File: src/rtl/cpu_pkg.sv
// cpu_pkg: shared widths, reset PC and fetch FSM states for the 8-bit CPU
package cpu_pkg;
    localparam int ADDR_W = 8;
    localparam int INSTR_W = 24;
    localparam logic [ADDR_W-1:0] RESET_PC = '0;
    typedef enum logic {RUN, HALTED} fetch_state_t;
endpackage

File: src/rtl/fetch_buf.sv
// fetch_buf: 1- or 2-entry FIFO of {pc, instr}; entry 0 is the head seen by the decoder
module fetch_buf #(
    parameter int DEPTH = 1,
    parameter int W = 32
) (
    input  logic                         clk,
    input  logic                         rst,
    input  logic                         push,
    input  logic                         pop,
    input  logic                         flush,
    input  logic [W-1:0]                 din,
    output logic [W-1:0]                 head,
    output logic [$clog2(DEPTH+1)-1:0]   count
);
    localparam int CW = $clog2(DEPTH + 1);
    logic [W-1:0] mem [DEPTH];
    logic [W-1:0] mem_d [DEPTH];
    logic [CW-1:0] count_d;
    // shift forward on pop, write the new word right behind the surviving entries
    always_comb begin
        for (int i = 0; i < DEPTH; i++) begin
            mem_d[i] = (pop && i + 1 < DEPTH) ? mem[(i + 1) % DEPTH] : mem[i];
            if (push && i == int'(count) - int'(pop)) mem_d[i] = din;
        end
        count_d = flush ? '0 : count + CW'(push) - CW'(pop);
    end
    // storage and occupancy registers; flush only clears occupancy
    always_ff @(posedge clk or negedge rst) begin
        if (!rst) begin
            mem <= '{default: '0};
            count <= '0;
        end else begin
            mem <= mem_d;
            count <= count_d;
        end
    end
    assign head = mem[0];
endmodule

File: src/rtl/fetch_unit.sv
// fetch_unit: PC, ROM read issue and decoder handshake; FETCH_SKID_EN selects a 2-entry buffer for full-rate fetch
module fetch_unit #(
    parameter int ADDR_W = cpu_pkg::ADDR_W,
    parameter int INSTR_W = cpu_pkg::INSTR_W,
    parameter logic [ADDR_W-1:0] RESET_PC = cpu_pkg::RESET_PC
) (
    input  logic               clk,
    input  logic               rst,
    output logic               rom_en,
    output logic [ADDR_W-1:0]  rom_addr,
    input  logic [INSTR_W-1:0] rom_data,
    output logic [INSTR_W-1:0] instr,
    output logic [ADDR_W-1:0]  instr_pc,
    output logic               instr_valid,
    input  logic               instr_ready,
    input  logic               redirect,
    input  logic [ADDR_W-1:0]  redirect_pc,
    input  logic               halt
);
    import cpu_pkg::*;
`ifdef FETCH_SKID_EN
    localparam int CAP = 2;
`else
    localparam int CAP = 1;
`endif
    localparam int CW = $clog2(CAP + 1);
    fetch_state_t state_q, state_d;
    logic [ADDR_W-1:0] pc, rd_pc;
    logic outstanding, drop, push, pop, can_issue;
    logic [CW-1:0] count;
    logic [ADDR_W+INSTR_W-1:0] head;
    assign pop = instr_valid & instr_ready;
    assign push = outstanding & ~drop;
    assign instr_valid = count != '0;
    assign {instr_pc, instr} = head;
    assign rom_addr = pc;
`ifdef FETCH_SKID_EN
    assign can_issue = CAP - int'(count) - int'(outstanding) + int'(pop) > 0;
`else
    assign can_issue = !outstanding && CAP - int'(count) + int'(pop) > 0;
`endif
    // halt FSM; a fetch goes out only when running, not redirecting and a slot is free
    always_comb begin
        state_d = state_q;
        case (state_q)
            RUN:     if (halt) state_d = HALTED;
            HALTED:  if (!halt) state_d = RUN;
            default: state_d = RUN;
        endcase
        rom_en = rst && state_d == RUN && !redirect && can_issue;
    end
    // pc, in-flight read tracking and FSM state; redirect overrides sequential fetch
    always_ff @(posedge clk or negedge rst) begin
        if (!rst) begin
            state_q <= RUN;
            pc <= RESET_PC;
            rd_pc <= RESET_PC;
            outstanding <= 1'b0;
            drop <= 1'b0;
        end else begin
            state_q <= state_d;
            outstanding <= rom_en;
            drop <= redirect & outstanding;
            if (rom_en) rd_pc <= pc;
            pc <= redirect ? redirect_pc : rom_en ? pc + 1'b1 : pc;
        end
    end
    fetch_buf #(.DEPTH(CAP), .W(ADDR_W + INSTR_W)) u_buf (
        .clk   (clk),
        .rst   (rst),
        .push  (push),
        .pop   (pop),
        .flush (redirect),
        .din   ({rd_pc, rom_data}),
        .head  (head),
        .count (count)
    );
endmodule

File: config.mk
export PLATFORM = asap7
export DESIGN_NAME = fetch_unit
export DESIGN_NICKNAME = d
export VERILOG_FILES = /design/src/rtl/cpu_pkg.sv /design/src/rtl/fetch_buf.sv /design/src/rtl/fetch_unit.sv
export SDC_FILE = /design/constraint.sdc
export NUM_CORES = 1
export LEC_CHECK = 0
export BUFFER_PORTS_ARGS = -buffer_cell BUFx3_ASAP7_75t_R
export CORE_UTILIZATION = 51
export CORNER = TC
export DETAILED_ROUTE_END_ITERATION = 7
export GPL_TIMING_DRIVEN = 0
export MAX_ROUTING_LAYER = M5
export PLACE_DENSITY = 0.75
export SYNTH_ARGS = -nofsm -noshare
export SYNTH_HDL_FRONTEND = slang
export SYNTH_SLANG_ARGS = --single-unit
File: constraint.sdc
# times in ps, capacitances in fF
create_clock -name clk -period 420 [get_ports clk]
set_input_delay 42 -clock clk [delete_from_list [all_inputs] [get_ports clk]]
set_output_delay 42 -clock clk [all_outputs]
set_load 2 [all_outputs]
==> results of run 1 <==
kinds of logic (layout without fill, tap and decap cells):
logic type	count (synthesis)	in the layout	share of synthesized area (%)
buf+inv	58	148	9.18
flops	51	51	56.6
simple gates	60	60	15.8
xor+xnor	1	1	0.512
other cells	1	51	0.128
compound gates	60	60	17.8
stage by stage:
step                instances  utilization [%]  power (uW)
finish                    431             69.3         359
global route              431             69.3         371
CTS                       428             69.0         360
detailed placement        419             68.0         301
global placement          419             68.0         299
floorplan                 281                -         247
layout make-up:
| cell class | count | area, sq um |
|---|---|---|
| well taps | 60 | 1.75 |
| plain buffers | 12 | 1.09 |
| repair buffers | 82 | 7.12 |
| fillers | 363 | 20.3 |
| tie cells | 51 | 2.23 |
| flip-flops and latches | 51 | 19.3 |
| multi-input cells | 121 | 11.6 |
| clock buffers | 5 | 0.365 |
| clock inverters | 3 | 0.233 |
| inverters | 46 | 2.04 |
worst reg2reg max path: stages, from the launching register on:
cell         delay (ps)
DFFASRHQNx1          74
NOR2x1               27
OR4x1                44
BUFx6f               24
INVx3                15
BUFx6f               23
AO21x1               20
AO221x1              25
flip-flops by register name (all words and copies together), names as in the netlist:
signal	flops
drop	1
outstanding	1
rd_pc	8
rom_addr	8
u_buf.count	1
u_buf.head	32
synthesized netlist by cell type, types with 3 or more instances:
master / number
NAND2x1: 17
BUFx6f: 3
OR3x1: 4
OA21x2: 16
AO32x1: 3
BUFx2: 9
AND2x2: 27
INVx1: 45
AO21x1: 33
NOR2x1: 3
DFFASRHQNx1: 51
OR2x2: 3
timing repair:
| action | in CTS | in global routing |
|---|---|---|
| endpoints found under the setup margin | 0 | 0 |
| hold buffers | 1 | 3 |
| hold endpoints to repair | 1 | 3 |
| resized for setup | 0 | 0 |
power breakdown:
part	switching (uW)	total (uW)	internal (uW)
clock network	47.4	62.9	15.5
registers	12.8	169	156
logic	59.6	126	66.8
layer usage:
metal	vias up	track usage, %	wire (um)
M2	1291	17.0	238
M3	143	15.8	307
M7	-	-	0
M6	0	-	0
M4	60	2.26	51
M5	0	4.53	57
M1	951	-	-
worst paths after layout:
check | start | to | slack [ps]
worst min register to register | rd_pc[1]$_DFFE_PN0P_ | rd_pc[1]$_DFFE_PN0P_ | 58
max in group asynchronous | rst | u_buf.head[3]$_DFFE_PN0P_ | 382
worst max register to register | u_buf.count$_DFF_PN0_ | rom_addr[4]$_DFFE_PN0P_ | 155
min in group clk | redirect_pc[0] | rom_addr[0]$_DFFE_PN0P_ | 5
worst max-delay path | u_buf.count$_DFF_PN0_ | rom_en | 94
worst min-delay path | rst | u_buf.head[14]$_DFFE_PN0P_ | 1
==> results.md, run 1 <==
- Cell with the most instances on the worst path: BUFx6f
- Clock Tree Buf Depth: 2
- VDD IR max: around 2.0 mV
- HP Class: input port to async pin
- Final max-slew violation count: 0
- Synth top area share: 56.6%
- Inserted Clock Buffers: 5
- Routability congestion estimate: 0.530
- DRT iter0 DRCs: 56
- Worst path slowest cell: DFFASRHQNx1
- Largest net degree at the start of global routing: 53
- Port Buffers: 78
- CTS Sinks: 51
- Most frequent cells in the layout: BUFx3 (78), DFFASRHQNx1 (51), TIEHIx1 (51), INVx1 (45), AO21x1 (33)
- Warnings from Yosys: 1
- Crit. End Element: output pin
- Tcrit/Tclk final: 77.7%
- Layout cell share with drive strength beyond 1: between 40% and 50%
- Drt first pass iters: 3
- Post-synth top area cell: DFFASRHQNx1
- FF+latch count, synth: 51
- Worst slew pin tran: between 150 and 200 ps
- Critical path's largest stage delay: 74 ps
- Skew final: 6.87 ps
- Setup CP Type: flop to output pin
- Die ar.: 104 sq um
- Top delay family on crit path: buffers and inverters
- Final Setup Violations: 0
- Area grow syn2layout: 34.1%
- CTS Root Cell: BUFx2
- Synthesized area per cell: 0.148 sq um
- GR Util All Layers: between 10% and 20%
- Crit path buf inv count: 4
- Post-detailed-route count of antenna-violating nets: 0
- Final Instance Area: ~46 sq um
- Worst slew margin: 52.1%
- Setup TNS: 0 ps
- Worst EP arrival: 284 ps
- CTS clk-pin slew, worst paths: 46 ps
- Async S/R FF share, synth: 100%
- Initial core utilization: 51.7%
- Cell Area, Synth: 34.1 sq um
- Grt total ovfl: 0
- Nets@finish: 407
- WP depth: 6
- Commonest non-fill, non-tap cell in the layout: BUFx3
- Max-cap check violation count: 0
- Die height: 10.2 um
- Synth area leaders: DFFASRHQNx1 (57%), AO21x1 (8.5%), AND2x2 (6.9%), INVx1 (5.8%), OA21x2 (4.8%)
- Syn Inst Count: 231
- DR vias/cell: 5.67
- I/O pins: 79
- Critical-path cell list: NOR2x1 > OR4x1 > BUFx6f > INVx3 > BUFx6f > BUFx3
- First-pass GRT wire length: between 1000 and 1500 um
- Vias: between 2000 and 2500
- Detailed-placement wirelength estimate: 507 um
- Highest clock rate: ~3100 MHz
- Main flop type after synthesis: DFFASRHQNx1
- Drc violations: 0
- Die width: 10.2 um
- Std-Cell Rows: 30
- Routed len/inst: between 1.5 and 2 um
- Htree depth: 2
- Power per cell area: 7830 nW/um^2
- Number of global-route vias before repair: ~2400
- WHS: 1.11 ps
- Post-placement cell area: 44.9 sq um
- Final Routed Wirelength: 654 um
- Dpl ws: 96.0 ps
- Startpoint types: flop
- Worst Slack Setup Final: 93.7 ps
- Outcome: completed
- Critical path required time: 378 ps
- RSZ-0062 raised after global routing: false
- CTS tree: built
- Period minus WS final: 326 ps
- Crit-path max FO: 11
- Diode count: 0
- Post CTS Setup Buffer Count: 0
- Clock Latency Late Sink: 59 ps
- Seq/Total Area, Yosys: approximately 57%
- R2R depth: 7
- Leakage: around 0.033 uW
- Yosys cell types: 25
- Core area: 66.0 sq um
- Fin. Hold Viols: 0
No activity file was read; power rests on OpenSTA's default activity.
==> run 2, diff against run 1 <==
Clock period 420 ps to 334 ps, I/O delays scaled along.
==> results.md, run 2 (same netlist as run 1, synthesis figures left out) <==
- Htree depth: 2
- GR Util All Layers: 10.6%
- Crit. End Element: output pin
- Power per cell area: 9580 nW/um^2
- RSZ-0062 raised after global routing: false
- Inserted Clock Buffers: 5
- Area grow syn2layout: 39.5%
- Routability congestion estimate: 0.530
- Leakage: 0.0346 uW
- Post-detailed-route count of antenna-violating nets: 0
- Detailed-placement wirelength estimate: 507 um
- Grt total ovfl: 0
- Setup TNS: 0 ps
- Worst slew pin tran: 133 ps
- Std-Cell Rows: 30
- Worst EP arrival: approximately 290 ps
- Final Routed Wirelength: 674 um
- Skew final: 7.15 ps
- CTS clk-pin slew, worst paths: roughly 48 ps
- Vias: 2553
- Die height: between 10 and 15 um
- Logic pwr share: 36.0%
- Tcrit/Tclk final: 95.3%
- Post-Place Cells: between 400 and 500
- Final max-slew violation count: 0
- Flop pwr share: 46.6%
- Worst path slowest cell: DFFASRHQNx1
- Clock network fraction of design power: 17.4%
- Port Buffers: 78
- Reg-to-Reg Start: u_buf.count$_DFF_PN0_
- DR vias/cell: 5.60
- Commonest non-fill, non-tap cell in the layout: BUFx3
- Nets@finish: about 430
- Core area: 66.0 sq um
- R2R depth: 7
- Highest clock rate: 3140 MHz
- Outcome: completed
- Clock Latency Late Sink: 59 ps
- Drc violations: 0
- Startpoint types: flop
- Cell with the most instances on the worst path: BUFx6f
- Die width: 10.2 um
- Max-cap check violation count: 0
- Fin. Hold Viols: 0
- Critical-path cell list: NOR2x1 > OR4x1 > BUFx6f > INVx3 > BUFx6f > BUFx3
- DRT iter0 DRCs: 38
- Crit-path max FO: 11
- Setup CP Type: flop to output pin
- VDD IR max: 2.53 mV
- Initial core utilization: around 52%
- # fillers: 355
- Top delay family on crit path: buffers and inverters
- Critical path's largest stage delay: around 74 ps
- Worst slew margin: 58.6%
- Largest net degree at the start of global routing: 53
- Diode count: 0
- Drt first pass iters: 3
- HP Class: input port to async pin
- Layout cell share with drive strength beyond 1: roughly 45%
- Crit path buf inv count: 4
- Die ar.: 104 sq um
- First-pass GRT wire length: 1070 um
- Final Setup Violations: 0
- Pint: slightly above 300 uW
- Number of global-route vias before repair: between 2000 and 2500
- R2R Path End: rom_addr[4]$_DFFE_PN0P_
- Largest register FFs: 32
- Non-Filler Instances: roughly 460
- Post CTS Setup Buffer Count: 0
- Period minus WS final: 318 ps
- R2r setup slk: 69 ps
- Most frequent cells in the layout: BUFx3 (77), DFFASRHQNx1 (51), TIEHIx1 (51), INVx1 (45), BUFx2 (43)
- Routed len/inst: 1.48 um
- CTS Sinks: 51
- Critical path required time: 301 ps
- CTS tree: built
- CTS Root Cell: BUFx2
- Switching share of power: 33.4%
- Switching pwr: 152 uW
- Clock Tree Buf Depth: 2
- I/O pins: 79
## run 2: cell count changes in the layout (fill, tap and decap cells not counted), sizes merged
cell / before / now
BUF: 99 / 124
## run 2: final cells by class
| class | count | area (sq um) | area share [%] |
|---|---|---|---|
| Buffer | 12 | 1.09 | 2.30 |
| Clock buffer | 5 | 0.365 | 0.765 |
| Clock inverter | 3 | 0.233 | 0.490 |
| Inverter | 46 | 2.04 | 4.29 |
| Multi-Input combinational cell | 121 | 11.6 | 24.4 |
| Sequential cell | 51 | 19.3 | 40.6 |
| Tap cell | 60 | 1.75 | 3.67 |
| Tie cell | 51 | 2.23 | 4.68 |
| Timing Repair Buffer | 107 | 8.95 | 18.8 |
## run 2: worst max path at each step
stage	start	endpoint	cells after the start
2_1_floorplan	u_buf.count$_DFF_PN0_	rom_addr[4]$_DFFE_PN0P_	7
3_3_place_gp	rst	rom_addr[4]$_DFFE_PN0P_	8
3_5_place_dp	rst	rom_addr[4]$_DFFE_PN0P_	8
4_1_cts	rst	rom_en	8
5_1_grt	u_buf.count$_DFF_PN0_	rom_en	6
6_report	u_buf.count$_DFF_PN0_	rom_en	6
## run 2: stage by stage
stage | power [uW] | cell area (sq um) | hold WS, ps | utilization [%] | setup WS [ps]
after floorplan | 311 | 36.3 | 12.2 | - | 87.9
after global placement | 376 | 44.9 | 60.3 | 68.0 | 19.8
after detailed placement | 378 | 44.9 | 61.5 | 68.0 | 18.6
after CTS | 455 | 46.3 | 0.0574 | 70.1 | 13.5
after global routing | 472 | 47.6 | -0.00802 | 72.1 | 3.56
final | 457 | 47.6 | 0.988 | 72.1 | 15.6
## run 2: routing by layer
metal	vias up	wire length (um)	track usage [%]
M7	-	0	-
M4	60	62	2.62
M1	1001	-	-
M5	0	65	4.62
M2	1329	232	16.6
M6	0	0	-
M3	163	313	16.3
## run 2: repair_timing
| action | CTS | global route |
|---|---|---|
| resized for setup | 0 | 1 |
| setup endpoints to repair | 0 | 1 |
| hold endpoints to repair | 61 | 18 |
| hold buffers | 11 | 18 |
## run 2: power by group through the flow
| stage | logic, uW | registers (uW) | clock network [uW] |
|---|---|---|---|
| CTS | 162 | 213 | 79.8 |
| detailed placement | 159 | 219 | 0 |
| global route | 173 | 215 | 84.3 |
| finish | 164 | 213 | 79.4 |
| floorplan | 94.3 | 216 | 0 |
| global placement | 158 | 218 | 0 |
==> run 3, diff against run 2 <==
Settings changed: MAX_ROUTING_LAYER M5 to unset.
==> results.md, run 3 (same netlist as run 1, synthesis figures left out) <==
- Tcrit/Tclk final: 95.4%
- Final Routed Wirelength: 675 um
- Die ar.: just over 100 sq um
- Crit. End Element: output pin
- Die width: 10.2 um
- Highest clock rate: 3140 MHz
- Clock Tree Buf Depth: 2
- Largest register FFs: 32
- HP Class: input port to flop
- Fin. Hold Viols: 0
- DR vias/cell: 5.64
- Max-cap check violation count: 0
- Skew final: 6.80 ps
- Final Instance Area: roughly 48 sq um
- Inserted Clock Buffers: 5
- Std-Cell Rows: 30
- Hold-critical path depth: 3
- CTS tree: built
- Setup TNS: 0 ps
- Post-detailed-route count of antenna-violating nets: 0
- Most frequent cells in the layout: BUFx3 (77), DFFASRHQNx1 (51), TIEHIx1 (51), INVx1 (45), BUFx2 (43)
- Die height: 10.2 um
- Area grow syn2layout: 39.5%
- Power per cell area: 9580 nW/um^2
- Vias: 2571
- Clock Latency Late Sink: 59 ps
- CTS Root Cell: BUFx2
- Detailed-placement wirelength estimate: 507 um
- Nets@finish: about 430
- Largest net degree at the start of global routing: 53
- RSZ-0062 raised after global routing: false
- CTS Sinks: 51
- Post CTS Setup Buffer Count: 0
- Worst EP arrival: 285 ps
- Diode count: 0
- Routed len/inst: 1.48 um
- Post-placement cell area: between 40 and 50 sq um
- Number of global-route vias before repair: 2491
- Outcome: completed
- # fillers: between 300 and 400
- First-pass GRT wire length: 1070 um
- Grt total ovfl: 0
- Core area: 66.0 sq um
- Worst slew margin: 62.4%
- Initial core utilization: between 50% and 60%
- Critical path required time: 301 ps
- I/O pins: 79
- Leakage: ~0.035 uW
- Worst slew pin tran: about 120 ps
- DRT iter0 DRCs: 38
- Final max-slew violation count: 0
- Period minus WS final: 319 ps
- Startpoint types: flop
- R2R depth: 7
- Setup CP Type: flop to output pin
- Crit-path max FO: 11
- Htree depth: 2
- Layout cell share with drive strength beyond 1: 44.9%
- Port Buffers: 78
- Drt first pass iters: 2
- Worst Slack Setup Final: 15.5 ps
- Fin util: 72.1%
- Final Setup Violations: 0
- Drc violations: 0
- Commonest non-fill, non-tap cell in the layout: BUFx3
- CTS clk-pin slew, worst paths: 47 ps
- VDD IR max: 2.54 mV
- Dpl ws: 18.7 ps
- GR Util All Layers: under 10%
- Routability congestion estimate: 0.501
[run 3: cell counts in the layout (fill, tap and decap cells not counted)]
No cell type changed its count.
[run 3: path summary, 6_finish.rpt]
kind / startpoint / to / slack (ps)
max: u_buf.count$_DFF_PN0_ / rom_en / 15
max reg2reg: u_buf.count$_DFF_PN0_ / rom_addr[4]$_DFFE_PN0P_ / 68
min reg2reg: rd_pc[1]$_DFFE_PN0P_ / rd_pc[1]$_DFFE_PN0P_ / 58
max in group asynchronous: rst / u_buf.count$_DFF_PN0_ / 294
min: rom_data[17] / u_buf.head[17]$_DFFE_PN0P_ / 2
min in group asynchronous: rst / u_buf.head[14]$_DFFE_PN0P_ / 5
[run 3: area by class of cell]
cell class	instances	area [sq um]	area share, %
clock inverter	3	0.233	0.490
clock buffer	5	0.365	0.765
sequential	51	19.3	40.6
tie	51	2.23	4.68
timing repair buffer	107	8.95	18.8
buffer	12	1.09	2.30
inverter	46	2.04	4.29
multi-input combinational	121	11.6	24.4
tap	60	1.75	3.67
[run 3: stage by stage]
step / power, uW / cells / hold slack, ps
3_3_place_gp: 376 / 419 / 60.3
3_5_place_dp: 378 / 419 / 61.5
4_1_cts: 455 / 438 / 0.0736
6_report: 456 / 456 / 1.93
2_1_floorplan: 311 / 281 / 12.2
5_1_grt: 472 / 456 / 0.0226
[run 3: repair_timing]
action / in CTS / in global routing
endpoints found under the setup margin: 0 / 1
hold buffers: 11 / 18
gates resized for setup: 0 / 1
hold endpoints to repair: 61 / 18
[run 3: metal layers]
metal	track usage, %	up-vias	routed length (um)
M1	-	1001	-
M2	16.5	1343	232
M3	16.3	167	314
M4	2.74	60	64
M5	4.58	0	64
M6	0	0	0
M7	0	-	0
[run 3: report_power, final]
group	switching [uW]	total (uW)	internal, uW	leakage [uW]
logic	76.3	164	87.8	0.0250
clock network	59.9	79.4	19.6	0.000597
registers	16.1	213	197	0.00891
total	152	456	304	0.0346
[run 3: critical path, stage by stage (launching register included)]
cell	delay, ps
DFFASRHQNx1	74
NOR2x1	26
OR4x1	44
BUFx6f	24
INVx3	14
BUFx6f	23
BUFx3	20
